## src/rtl/cpu_acc_pkg.sv

```systemverilog
// Shared types and default widths for the cpu_acc run sequencer.
package cpu_acc_pkg;

    localparam int unsigned DEF_ADDR_W = 8;
    localparam int unsigned DEF_DATA_W = 8;

    typedef enum logic [2:0] {
        IDLE,
        LOAD,
        CPU_RST,
        RUN,
        DONE
    } run_state_t;

endpackage

```

## src/rtl/run_watchdog.sv

```systemverilog
// Up-counter with synchronous clear and enable; flags when the count reaches a runtime limit.
module run_watchdog #(
    parameter int unsigned CNT_W = 16
) (
    input  logic             clk,
    input  logic             clear,
    input  logic             enable,
    input  logic [CNT_W-1:0] last,
    output logic [CNT_W-1:0] count,
    output logic             expired
);

    always_ff @(posedge clk) begin
        if (clear) begin
            count <= '0;
        end else if (enable) begin
            count <= count + CNT_W'(1);
        end
    end

    assign expired = (count == last);

endmodule

```

## src/rtl/cpu_run_ctrl.sv

```systemverilog
// Run sequencer for cpu_acc: load program image, hold CPU in reset, run under a watchdog,
// then latch result, cycle count and pass/fail.
module cpu_run_ctrl
    import cpu_acc_pkg::*;
#(
    parameter int unsigned ADDR_W     = DEF_ADDR_W,
    parameter int unsigned DATA_W     = DEF_DATA_W,
    parameter int unsigned RST_CYCLES = 2,
    parameter int unsigned TIMEOUT    = 1000,
    parameter int unsigned CNT_W      = 16
) (
    input  logic              clk,
    input  logic              reset,
    input  logic              start,
    input  logic [DATA_W-1:0] exp_val,
    input  logic              ld_valid,
    output logic              ld_ready,
    input  logic [DATA_W-1:0] ld_data,
    input  logic              ld_last,
    output logic              imem_we,
    output logic [ADDR_W-1:0] imem_addr,
    output logic [DATA_W-1:0] imem_wdata,
    output logic              cpu_reset,
    input  logic              cpu_halted,
    input  logic [DATA_W-1:0] cpu_acc,
    output logic              busy,
    output logic              done,
    output logic              pass,
    output logic              timeout,
    output logic              load_err,
    output logic [DATA_W-1:0] result,
    output logic [CNT_W-1:0]  cycles
);

    run_state_t        state, state_n;
    logic [ADDR_W-1:0] addr, addr_n;
    logic [DATA_W-1:0] exp_q, exp_n;
    logic [DATA_W-1:0] result_q, result_n;
    logic [CNT_W-1:0]  cycles_q, cycles_n;
    logic              pass_q, pass_n;
    logic              timeout_q, timeout_n;
    logic              load_err_q, load_err_n;
    logic              cpu_reset_q, cpu_reset_n;

    logic              wd_clear;
    logic              wd_enable;
    logic [CNT_W-1:0]  wd_last;
    logic [CNT_W-1:0]  wd_count;
    logic              wd_expired;

    // One counter serves both the reset hold and the run watchdog; it is cleared
    // on the hold->run transition so RUN starts counting from zero.
    assign wd_enable = (state == CPU_RST) || (state == RUN);
    assign wd_last   = (state == CPU_RST) ? CNT_W'(RST_CYCLES - 1) : CNT_W'(TIMEOUT - 1);
    assign wd_clear  = !reset || !wd_enable || ((state == CPU_RST) && wd_expired);

    run_watchdog #(
        .CNT_W(CNT_W)
    ) u_watchdog (
        .clk    (clk),
        .clear  (wd_clear),
        .enable (wd_enable),
        .last   (wd_last),
        .count  (wd_count),
        .expired(wd_expired)
    );

    always_ff @(posedge clk) begin
        if (!reset) begin
            state       <= IDLE;
            addr        <= '0;
            exp_q       <= '0;
            result_q    <= '0;
            cycles_q    <= '0;
            pass_q      <= 1'b0;
            timeout_q   <= 1'b0;
            load_err_q  <= 1'b0;
            cpu_reset_q <= 1'b1;
        end else begin
            state       <= state_n;
            addr        <= addr_n;
            exp_q       <= exp_n;
            result_q    <= result_n;
            cycles_q    <= cycles_n;
            pass_q      <= pass_n;
            timeout_q   <= timeout_n;
            load_err_q  <= load_err_n;
            cpu_reset_q <= cpu_reset_n;
        end
    end

    always_comb begin
        state_n     = state;
        addr_n      = addr;
        exp_n       = exp_q;
        result_n    = result_q;
        cycles_n    = cycles_q;
        pass_n      = pass_q;
        timeout_n   = timeout_q;
        load_err_n  = load_err_q;
        cpu_reset_n = cpu_reset_q;
        ld_ready    = 1'b0;
        imem_we     = 1'b0;

        case (state)
            IDLE, DONE: begin
                if (start) begin
                    state_n     = LOAD;
                    exp_n       = exp_val;
                    addr_n      = '0;
                    result_n    = '0;
                    cycles_n    = '0;
                    pass_n      = 1'b0;
                    timeout_n   = 1'b0;
                    load_err_n  = 1'b0;
                    cpu_reset_n = 1'b1;
                end
            end
            LOAD: begin
                ld_ready = 1'b1;
                if (ld_valid) begin
                    imem_we = 1'b1;
                    if (addr != '1) begin
                        addr_n = addr + ADDR_W'(1);
                    end
                    if (ld_last) begin
                        state_n = CPU_RST;
                    end else if (addr == '1) begin
                        load_err_n = 1'b1;
                        state_n    = DONE;
                    end
                end
            end
            CPU_RST: begin
                if (wd_expired) begin
                    state_n     = RUN;
                    cpu_reset_n = 1'b0;
                end
            end
            RUN: begin
                // Halt takes priority over a same-cycle watchdog expiry.
                if (cpu_halted) begin
                    result_n = cpu_acc;
                    cycles_n = wd_count;
                    pass_n   = (cpu_acc == exp_q);
                    state_n  = DONE;
                end else if (wd_expired) begin
                    timeout_n   = 1'b1;
                    result_n    = cpu_acc;
                    cycles_n    = CNT_W'(TIMEOUT);
                    cpu_reset_n = 1'b1;
                    state_n     = DONE;
                end
            end
            default: begin
                state_n = IDLE;
            end
        endcase
    end

    assign imem_addr  = addr;
    assign imem_wdata = ld_data;
    assign cpu_reset  = cpu_reset_q;
    assign busy       = (state == LOAD) || (state == CPU_RST) || (state == RUN);
    assign done       = (state == DONE);
    assign pass       = pass_q;
    assign timeout    = timeout_q;
    assign load_err   = load_err_q;
    assign result     = result_q;
    assign cycles     = cycles_q;

endmodule
```

## config.mk

```make
export PLATFORM = asap7
export DESIGN_NAME = cpu_run_ctrl
export DESIGN_NICKNAME = d
export VERILOG_FILES = /design/src/rtl/cpu_acc_pkg.sv /design/src/rtl/run_watchdog.sv /design/src/rtl/cpu_run_ctrl.sv
export SDC_FILE = /design/constraint.sdc
export NUM_CORES = 1
export LEC_CHECK = 0
export BUFFER_PORTS_ARGS = -buffer_cell BUFx2_ASAP7_75t_R
export CAP_MARGIN = 20
export CORE_ASPECT_RATIO = 0.75
export CORE_UTILIZATION = 50
export CORNER = TC
export CTS_CLUSTER_DIAMETER = 15
export CTS_CLUSTER_SIZE = 20
export DETAILED_ROUTE_END_ITERATION = 10
export GPL_ROUTABILITY_DRIVEN = 0
export MAX_ROUTING_LAYER = M5
export PLACE_DENSITY = 0.75
export SLEW_MARGIN = 20
export SYNTH_ARGS = -nofsm -noshare
export SYNTH_HDL_FRONTEND = slang
export SYNTH_HIERARCHICAL = 1
export SYNTH_MINIMUM_KEEP_SIZE = 0
export SYNTH_SLANG_ARGS = --single-unit
```

## constraint.sdc

```tcl
# times in ps, capacitances in fF
create_clock -name clk -period 518 [get_ports clk]
set_input_delay 25.9 -clock clk [delete_from_list [all_inputs] [get_ports clk]]
set_output_delay 25.9 -clock clk [all_outputs]
set_load 0.5 [all_outputs]
```

==> results of run 1 <==
==> layer usage <==
metal | share of wire | wire length (um)
M3 | 0.42 | 406
M4 | 0.12 | 122
M5 | 0.034 | 33
M7 | 0 | 0
M2 | 0.43 | 416
M6 | 0 | 0
==> registers in the layout, summed over array words and instances, names as in the netlist <==
signal	flops
load_err	1
cpu_reset	1
cycles	16
timeout	1
state	3
u_watchdog/count	16
pass	1
exp_q	8
imem_addr	8
result	8
==> cells in the final DEF, fill, tap and decap left out, types with 11 or more instances in the layout <==
master and n:
AND2x2 32, AND3x1 15, INVx1 62, DFFHQNx1 63, NAND2x1 19, OA21x2 18
AO21x1 17, OR3x1 17, OA211x2 11, XOR2x2 24, AND4x1 12, BUFx2 74
==> critical path: stages, from the launching register on <==
cell      delay [ps]
DFFHQNx1          66
INVx4             16
OR3x1             67
XOR2x2            51
AND4x1            31
AND4x1            45
OR2x2             38
AND4x2            53
NOR2x2            41
AO32x1            46
AND2x2            20
==> power breakdown <==
part / switching, mW / internal (mW)
Combinational: 0.0327 / 0.0291
Sequential: 0.00360 / 0.150
Clock: 0.0487 / 0.0475
==> worst paths after layout <==
check	end	slack (ps)	cells after the start
min reg2reg	load_err	56	1
min	load_err	3	3
max	result[0]	33	10
max reg2reg	result[0]	33	10
==> final cells by class <==
class | count | area (um2) | share of cell area
Tap cell | 62 | 1.808 | 0.03220
Timing Repair Buffer | 73 | 5.380 | 0.09582
Tie cell | 9 | 0.3937 | 0.007011
Inverter | 65 | 2.916 | 0.05193
Clock buffer | 16 | 1.516 | 0.02701
Sequential cell | 63 | 18.37 | 0.3272
Multi-Input combinational cell | 240 | 25.76 | 0.4588
==> kinds of logic after synthesis <==
family,after synthesis,share of synthesized area
compound gates,82,0.1853
xor+xnor,27,0.08764
buf+inv,94,0.1062
flops,63,0.3718
other cells,2,0.001770
simple gates,131,0.2473
==> per-stage QoR <==
step / total power, mW / hold WS (ps) / std cells / instance area [um2]
2_1_floorplan: 0.2114 / 45.30 / 406 / 49.72
3_3_place_gp: 0.2191 / 51.81 / 504 / 53.99
3_5_place_dp: 0.2196 / 51.81 / 504 / 53.99
4_1_cts: 0.3124 / 2.888 / 528 / 56.09
5_1_grt: 0.3214 / 1.038 / 528 / 56.15
6_report: 0.3120 / 3.488 / 528 / 56.15
==> timing repair <==
item	4_1_cts	5_1_grt
resized for setup	0	1
setup buffers	0	0
hold buffers	8	0
hold endpoints to repair	8	0
endpoints found under the setup margin	0	14
==> flow_summary.yaml, run 1 <==
placed_design:
  dpl.hpwl_um: 717.8
  preCtsSetupSlack_ps: 12.56
  io_buffer_count: 61
route:
  routed_wl_um: 977
  vias_per_cell: 6.911
  vias: 3649
  drt_first_pass_iters: 3
  ant_nets: 0
  drc: 0
  drt_iter0_drc: 66
  post_drt_wl_per_cell_um: 1.850
clock_tree:
  cts-root-buf: "BUFx4"
  cts_max_path_buffers: 2
  cts_tree: "built"
  clock-sinks: 63
  cts_buffers: 9
  clock_latency_ps: 63
  cts_max_level: 3
  clk_pin_slew_ps: 21
synthesis:
  netlist_area_um2: 49.41
  yosys-top-cells-count: "DFFHQNx1, INVx1, AND2x2, BUFx2, XOR2x2"
  yosysSeqAreaShare: 0.3718
  syn_inst: 399
  async_reset_ff_frac: 0
  netlist_top_cells_area: "DFFHQNx1, XOR2x2, AND2x2, INVx1, OA21x2"
  synth_most_common_cell: "DFFHQNx1"
  synth_top_cell_area_share: 0.3718
  ys_seq_elements: 63
  yosys.area.top_type: "DFFHQNx1"
  postSynthAreaPerCell_um2: 0.1238
  synth_cell_types: 41
  ys.flop_type: "DFFHQNx1"
  yosysWarnings: 33
outcome:
  status: "finished, final reports clean"
floorplanning:
  core_area_um2: 95.82
  die_width_um: 13.48
  rows: 31
  die_area_um2: 143.0
  io_pins: 78
  die_h_um: 10.61
  initial_core_util: 0.5157
min_path:
  hp-start: "ld_last"
  holdCritPathClass: "in2reg"
critical_path:
  critPathLaunchType: "register"
  critPathLaunch: "state[0]"
  critical_path_peak_fanout: 24
  criticalPathCategory: "reg2reg"
  end_kind: "register"
  required_ps: 575
  arrival_ps: 542
  r2r-start: "state[0]"
grt:
  globalRoute.busiestLayer: "M2"
  grt_pass1_vias: 3245
  track_usage: 0.1113
  grt_max_degree: 47
  grtUsagem2: 0.2156
  grt_remaining_overflow: 0
  m3_usage: 0.1417
  m4_usage: 0.03985
  grt_pass1_wl_mm: 1.545
timing:
  min_period_ps: 485.2
  tightest_slew_ps: 157.7
  fmax_mhz: 2061
  setup_tns_ps: 0
  fin_ws_ps: 32.81
  rsz0062_at_grt: "no"
  slew_headroom: 0.5071
  fin_crit_sh: 0.9367
  hold_viol_final: 0
  fin_skew_ps: 3.901
  finalSetupViolCount: 0
  drv_slew: 0
finish:
  post-route-util: 0.5860
  drive_above_1_share: 0.4335
  fill_cells: 505
  area_growth_syn_to_layout_pct: 13.63
  nets: 491
  antenna_cells: 0
run:
  cap_violations: 0
power:
  p_leak_nw: 52.40
  p_per_area_mw_per_mm2: 5558
  ir_worst_vdd_v: 0.001621
(Power assumes the default switching activity.)
==> inputs of run 2 (changes only) <==
CORE_UTILIZATION = 56   (was 50)
PLACE_DENSITY = 0.82   (was 0.75)
==> flow_summary.yaml, run 2 (synthesis gave the netlist of run 1 again) <==
clock_tree:
  clk_pin_slew_ps: 22
  clock_latency_ps: 63
  cts_buffers: 9
  cts-root-buf: "BUFx4"
  cts_tree: "built"
  cts_max_level: 3
  clock-sinks: 63
  cts_max_path_buffers: 2
  post-cts-setup-buffer-count: 0
timing:
  slew_headroom: 0.5020
  fin_ws_ps: 29.27
  fmax_mhz: 2046
  drv_slew: 0
  fin_skew_ps: 4.477
  hold_ws_ps: 5.506
  finalSetupViolCount: 0
  hold_viol_final: 0
  setup_tns_ps: 0
  fin_crit_sh: 0.9435
  tightest_slew_ps: 159.4
  rsz0062_at_grt: "no"
  min_period_ps: 488.7
grt:
  grt_max_degree: 47
  track_usage: 0.1221
  grt_pass1_vias: 3303
  grt_pass1_wl_mm: 1.549
  grt_remaining_overflow: 0
floorplanning:
  rows: 29
  io_pins: 78
  die_h_um: 10.14
  core_area_um2: 84.56
  die_area_um2: 130.2
  die_width_um: 12.85
  initial_core_util: 0.5843
critical_path:
  r2r_end: "result[4]"
  r2r_slack_ps: 29
  r2r_cells: 10
  critical_path_peak_fanout: 24
  r2r-start: "state[0]"
  criticalPathCategory: "reg2reg"
  arrival_ps: 545
  critPathLaunchType: "register"
  end_kind: "register"
  required_ps: 575
route:
  vias_per_cell: 6.966
  vias: 3650
  routed_wl_um: 979
  drt_iter0_drc: 66
  drt_first_pass_iters: 4
  drc: 0
  ant_nets: 0
  post_drt_wl_per_cell_um: 1.868
finish:
  fill_cells: 459
  layout_commonest_cell: "BUFx2"
  antenna_cells: 0
  drive_above_1_share: 0.4335
  layout_common_cells: "BUFx2, DFFHQNx1, INVx1"
  area_growth_syn_to_layout_pct: 13.60
  design_area_um2: 56.13
  nets: 491
  post-route-util: 0.6638
  instances_no_fill: 524
placed_design:
  dpl.hpwl_um: 727
  preCtsSetupSlack_ps: 14.38
  post_dp_cell_area_um2: 53.87
  io_buffer_count: 61
  place_inst: 500
power:
  power_uw: 316.7
  p_leak_nw: 52.64
  ir_worst_vdd_v: 0.002365
  p_per_area_mw_per_mm2: 5643
outcome:
  status: "finished, final reports clean"
min_path:
  holdCritPathClass: "in2reg"
  whs_endpoint: "result[7]"
  holdPathStages: 3
  hp-start: "cpu_acc[7]"
run:
  cap_violations: 0
==> run 2: cell type report <==
class | count | area (um2) | area share
timing repair buffer | 73 | 5.380 | 0.09584
sequential | 63 | 18.37 | 0.3273
tap | 58 | 1.691 | 0.03013
multi-input combinational | 240 | 25.76 | 0.4590
inverter | 65 | 2.916 | 0.05195
clock buffer | 12 | 1.268 | 0.02260
clock inverter | 4 | 0.3499 | 0.006234
tie | 9 | 0.3937 | 0.007013
==> run 2: how the worst max path moves through the flow <==
stage	from	to	slack (ps)
after floorplan	state[2]	result[4]	53
after global placement	state[0]	result[1]	26
after detailed placement	state[0]	result[1]	14
after CTS	state[0]	result[4]	8
after global routing	state[0]	result[1]	20
final	state[0]	result[4]	29
==> run 2: repair_timing <==
item                                   in CTS  in global routing
setup endpoints to repair                   0                 10
resized for setup                           0                  1
hold buffers                                8                  0
endpoints found under the hold margin       8                  0
==> run 2: worst max-delay path, cell delays in order (launching register included) <==
cell	delay, ps
DFFHQNx1	66
INVx4	16
OR3x1	67
XOR2x2	51
AND4x1	30
AND4x1	47
OR2x2	39
AND4x2	53
NOR2x2	39
AO32x1	46
AND2x2	20
==> run 2: report_power, final <==
| part | internal (mW) | total (mW) | switching [mW] |
|---|---|---|---|
| clock network | 0.0468 | 0.101 | 0.0545 |
| logic | 0.0292 | 0.0619 | 0.0327 |
| registers | 0.150 | 0.154 | 0.00359 |
==> run 2: metal layers <==
layer	part of all wire	wire length, um	vias up	track usage
M3	0.42	410	258	0.1634
M2	0.42	415	1889	0.2361
M1	-	-	1450	-
M6	0	0	0	-
M4	0.12	117	53	0.03507
M7	0	0	-	-
M5	0.036	35	0	0.02587
==> inputs of run 3 (changes only) <==
CTS_BUF_LIST = BUFx16f_ASAP7_75t_R   (was unset)
==> flow_summary.yaml, run 3 (synthesis gave the netlist of run 1 again) <==
floorplanning:
  core_area_um2: 84.56
  io_pins: 78
  initial_core_util: 0.5843
  rows: 29
  die_area_um2: 130.2
  die_h_um: 10.14
  die_width_um: 12.85
timing:
  hold_ws_ps: 11.98
  min_period_ps: 487.0
  fin_ws_ps: 31.04
  fin_crit_sh: 0.9401
  hold_viol_final: 0
  setup_tns_ps: 0
  rsz0062_at_grt: "no"
  slew_headroom: 0.4899
  drv_slew: 0
  fmax_mhz: 2054
  fin_skew_ps: 4.061
  tightest_slew_ps: 163.2
  finalSetupViolCount: 0
grt:
  grt_max_degree: 47
  track_usage: 0.1223
  grt_pass1_vias: 3283
  grt_pass1_wl_mm: 1.554
  grt_remaining_overflow: 0
finish:
  instances_no_fill: 516
  layout_commonest_cell: "INVx1"
  antenna_cells: 0
  drive_above_1_share: 0.4192
  design_area_um2: 57.31
  layout_common_cells: "INVx1, DFFHQNx1, BUFx2"
  area_growth_syn_to_layout_pct: 15.99
  nets: 483
route:
  drt_iter0_drc: 67
  ant_nets: 0
  wl_m2_um: 415
  drt_first_pass_iters: 3
  drc: 0
  vias_per_cell: 7.029
  routed_wl_um: 984
  vias: 3627
  post_drt_wl_per_cell_um: 1.907
  dr_wl_m4_um: 117
  wl_m3_um: 419
critical_path:
  criticalPathCategory: "reg2reg"
  crit_top_cell: "AND4x1"
  cpMaxStageDelayCell: "OR3x1"
  end_kind: "register"
  path_delay_family: "simple AND/OR/NAND/NOR gates"
  critical_path_peak_fanout: 24
  critPathLaunchType: "register"
  crit_buf_inv: 1
  required_ps: 558
  crit_path_max_incr_delay_ps: 67
  path_cells: "INVx4 -> OR3x1 -> XOR2x2 -> AND4x1 -> AND4x1 -> OR2x2 -> AND4x2 -> NOR2x2 -> AO32x1 -> AND2x2"
  arrival_ps: 527
clock_tree:
  cts_max_level: 3
  clk_pin_slew_ps: 10
  post-cts-setup-buffer-count: 0
  clock_latency_ps: 47
  cts_max_path_buffers: 2
  cts_tree: "built"
  postCtsHoldBufs: 0
  cts_buffers: 9
  cts_resized: 0
  clock-sinks: 63
  cts-root-buf: "BUFx16f"
outcome:
  status: "finished, final reports clean"
power:
  p_per_area_mw_per_mm2: 7140
  ir_worst_vdd_v: 0.004935
  p_leak_nw: 55.29
placed_design:
  place_inst: 500
  post_dp_cell_area_um2: 53.87
  preCtsSetupSlack_ps: 14.38
  dpl.hpwl_um: 727
  io_buffer_count: 61
min_path:
  holdCritPathClass: "in2reg"
run:
  cap_violations: 0
-- run 3: power by group --
| part | internal [mW] | leakage, nW | total (mW) | switching [mW] |
|---|---|---|---|---|
| registers | 0.153 | 13.8 | 0.156 | 0.00358 |
| clock network | 0.124 | 5.12 | 0.192 | 0.0682 |
| logic | 0.0284 | 36.3 | 0.0610 | 0.0325 |
| total | 0.305 | 55.3 | 0.409 | 0.104 |
-- run 3: area by class of cell --
type | count | area (um2)
tie | 9 | 0.3937
inverter | 65 | 2.916
clock inverter | 7 | 0.4957
sequential | 63 | 18.37
multi-input combinational | 240 | 25.76
tap | 58 | 1.691
timing repair buffer | 65 | 4.797
fill | 445 | 27.25
clock buffer | 9 | 2.887
-- run 3: metal layers --
| metal | global-route usage | share of wire | vias to the layer above |
|---|---|---|---|
| M1 | - | - | 1434 |
| M2 | 0.2403 | 0.42 | 1901 |
| M3 | 0.1619 | 0.43 | 236 |
| M4 | 0.03476 | 0.12 | 56 |
| M5 | 0.02423 | 0.032 | 0 |
| M6 | - | 0 | 0 |
| M7 | - | 0 | - |
-- run 3: final timing paths --
kind / cells after the start / slack (ps) / startpoint / end
max: 10 / 31 / state[0] / result[2]
min: 2 / 12 / exp_val[3] / exp_q[3]
max reg2reg: 10 / 31 / state[0] / result[2]
min reg2reg: 1 / 54 / load_err / load_err
-- run 3: through the flow --
step,power (mW),util
finish,0.4092,0.6778
floorplan,0.2114,-
CTS,0.4099,0.6771
global placement,0.2188,0.6371
global route,0.4183,0.6778
detailed placement,0.2195,0.6371
-- run 3: worst register-to-register path: stages, from the launching register on --
cell	delay, ps
DFFHQNx1	62
INVx4	16
OR3x1	67
XOR2x2	53
AND4x1	30
AND4x1	48
OR2x2	39
AND4x2	53
NOR2x2	40
AO32x1	52
AND2x2	21
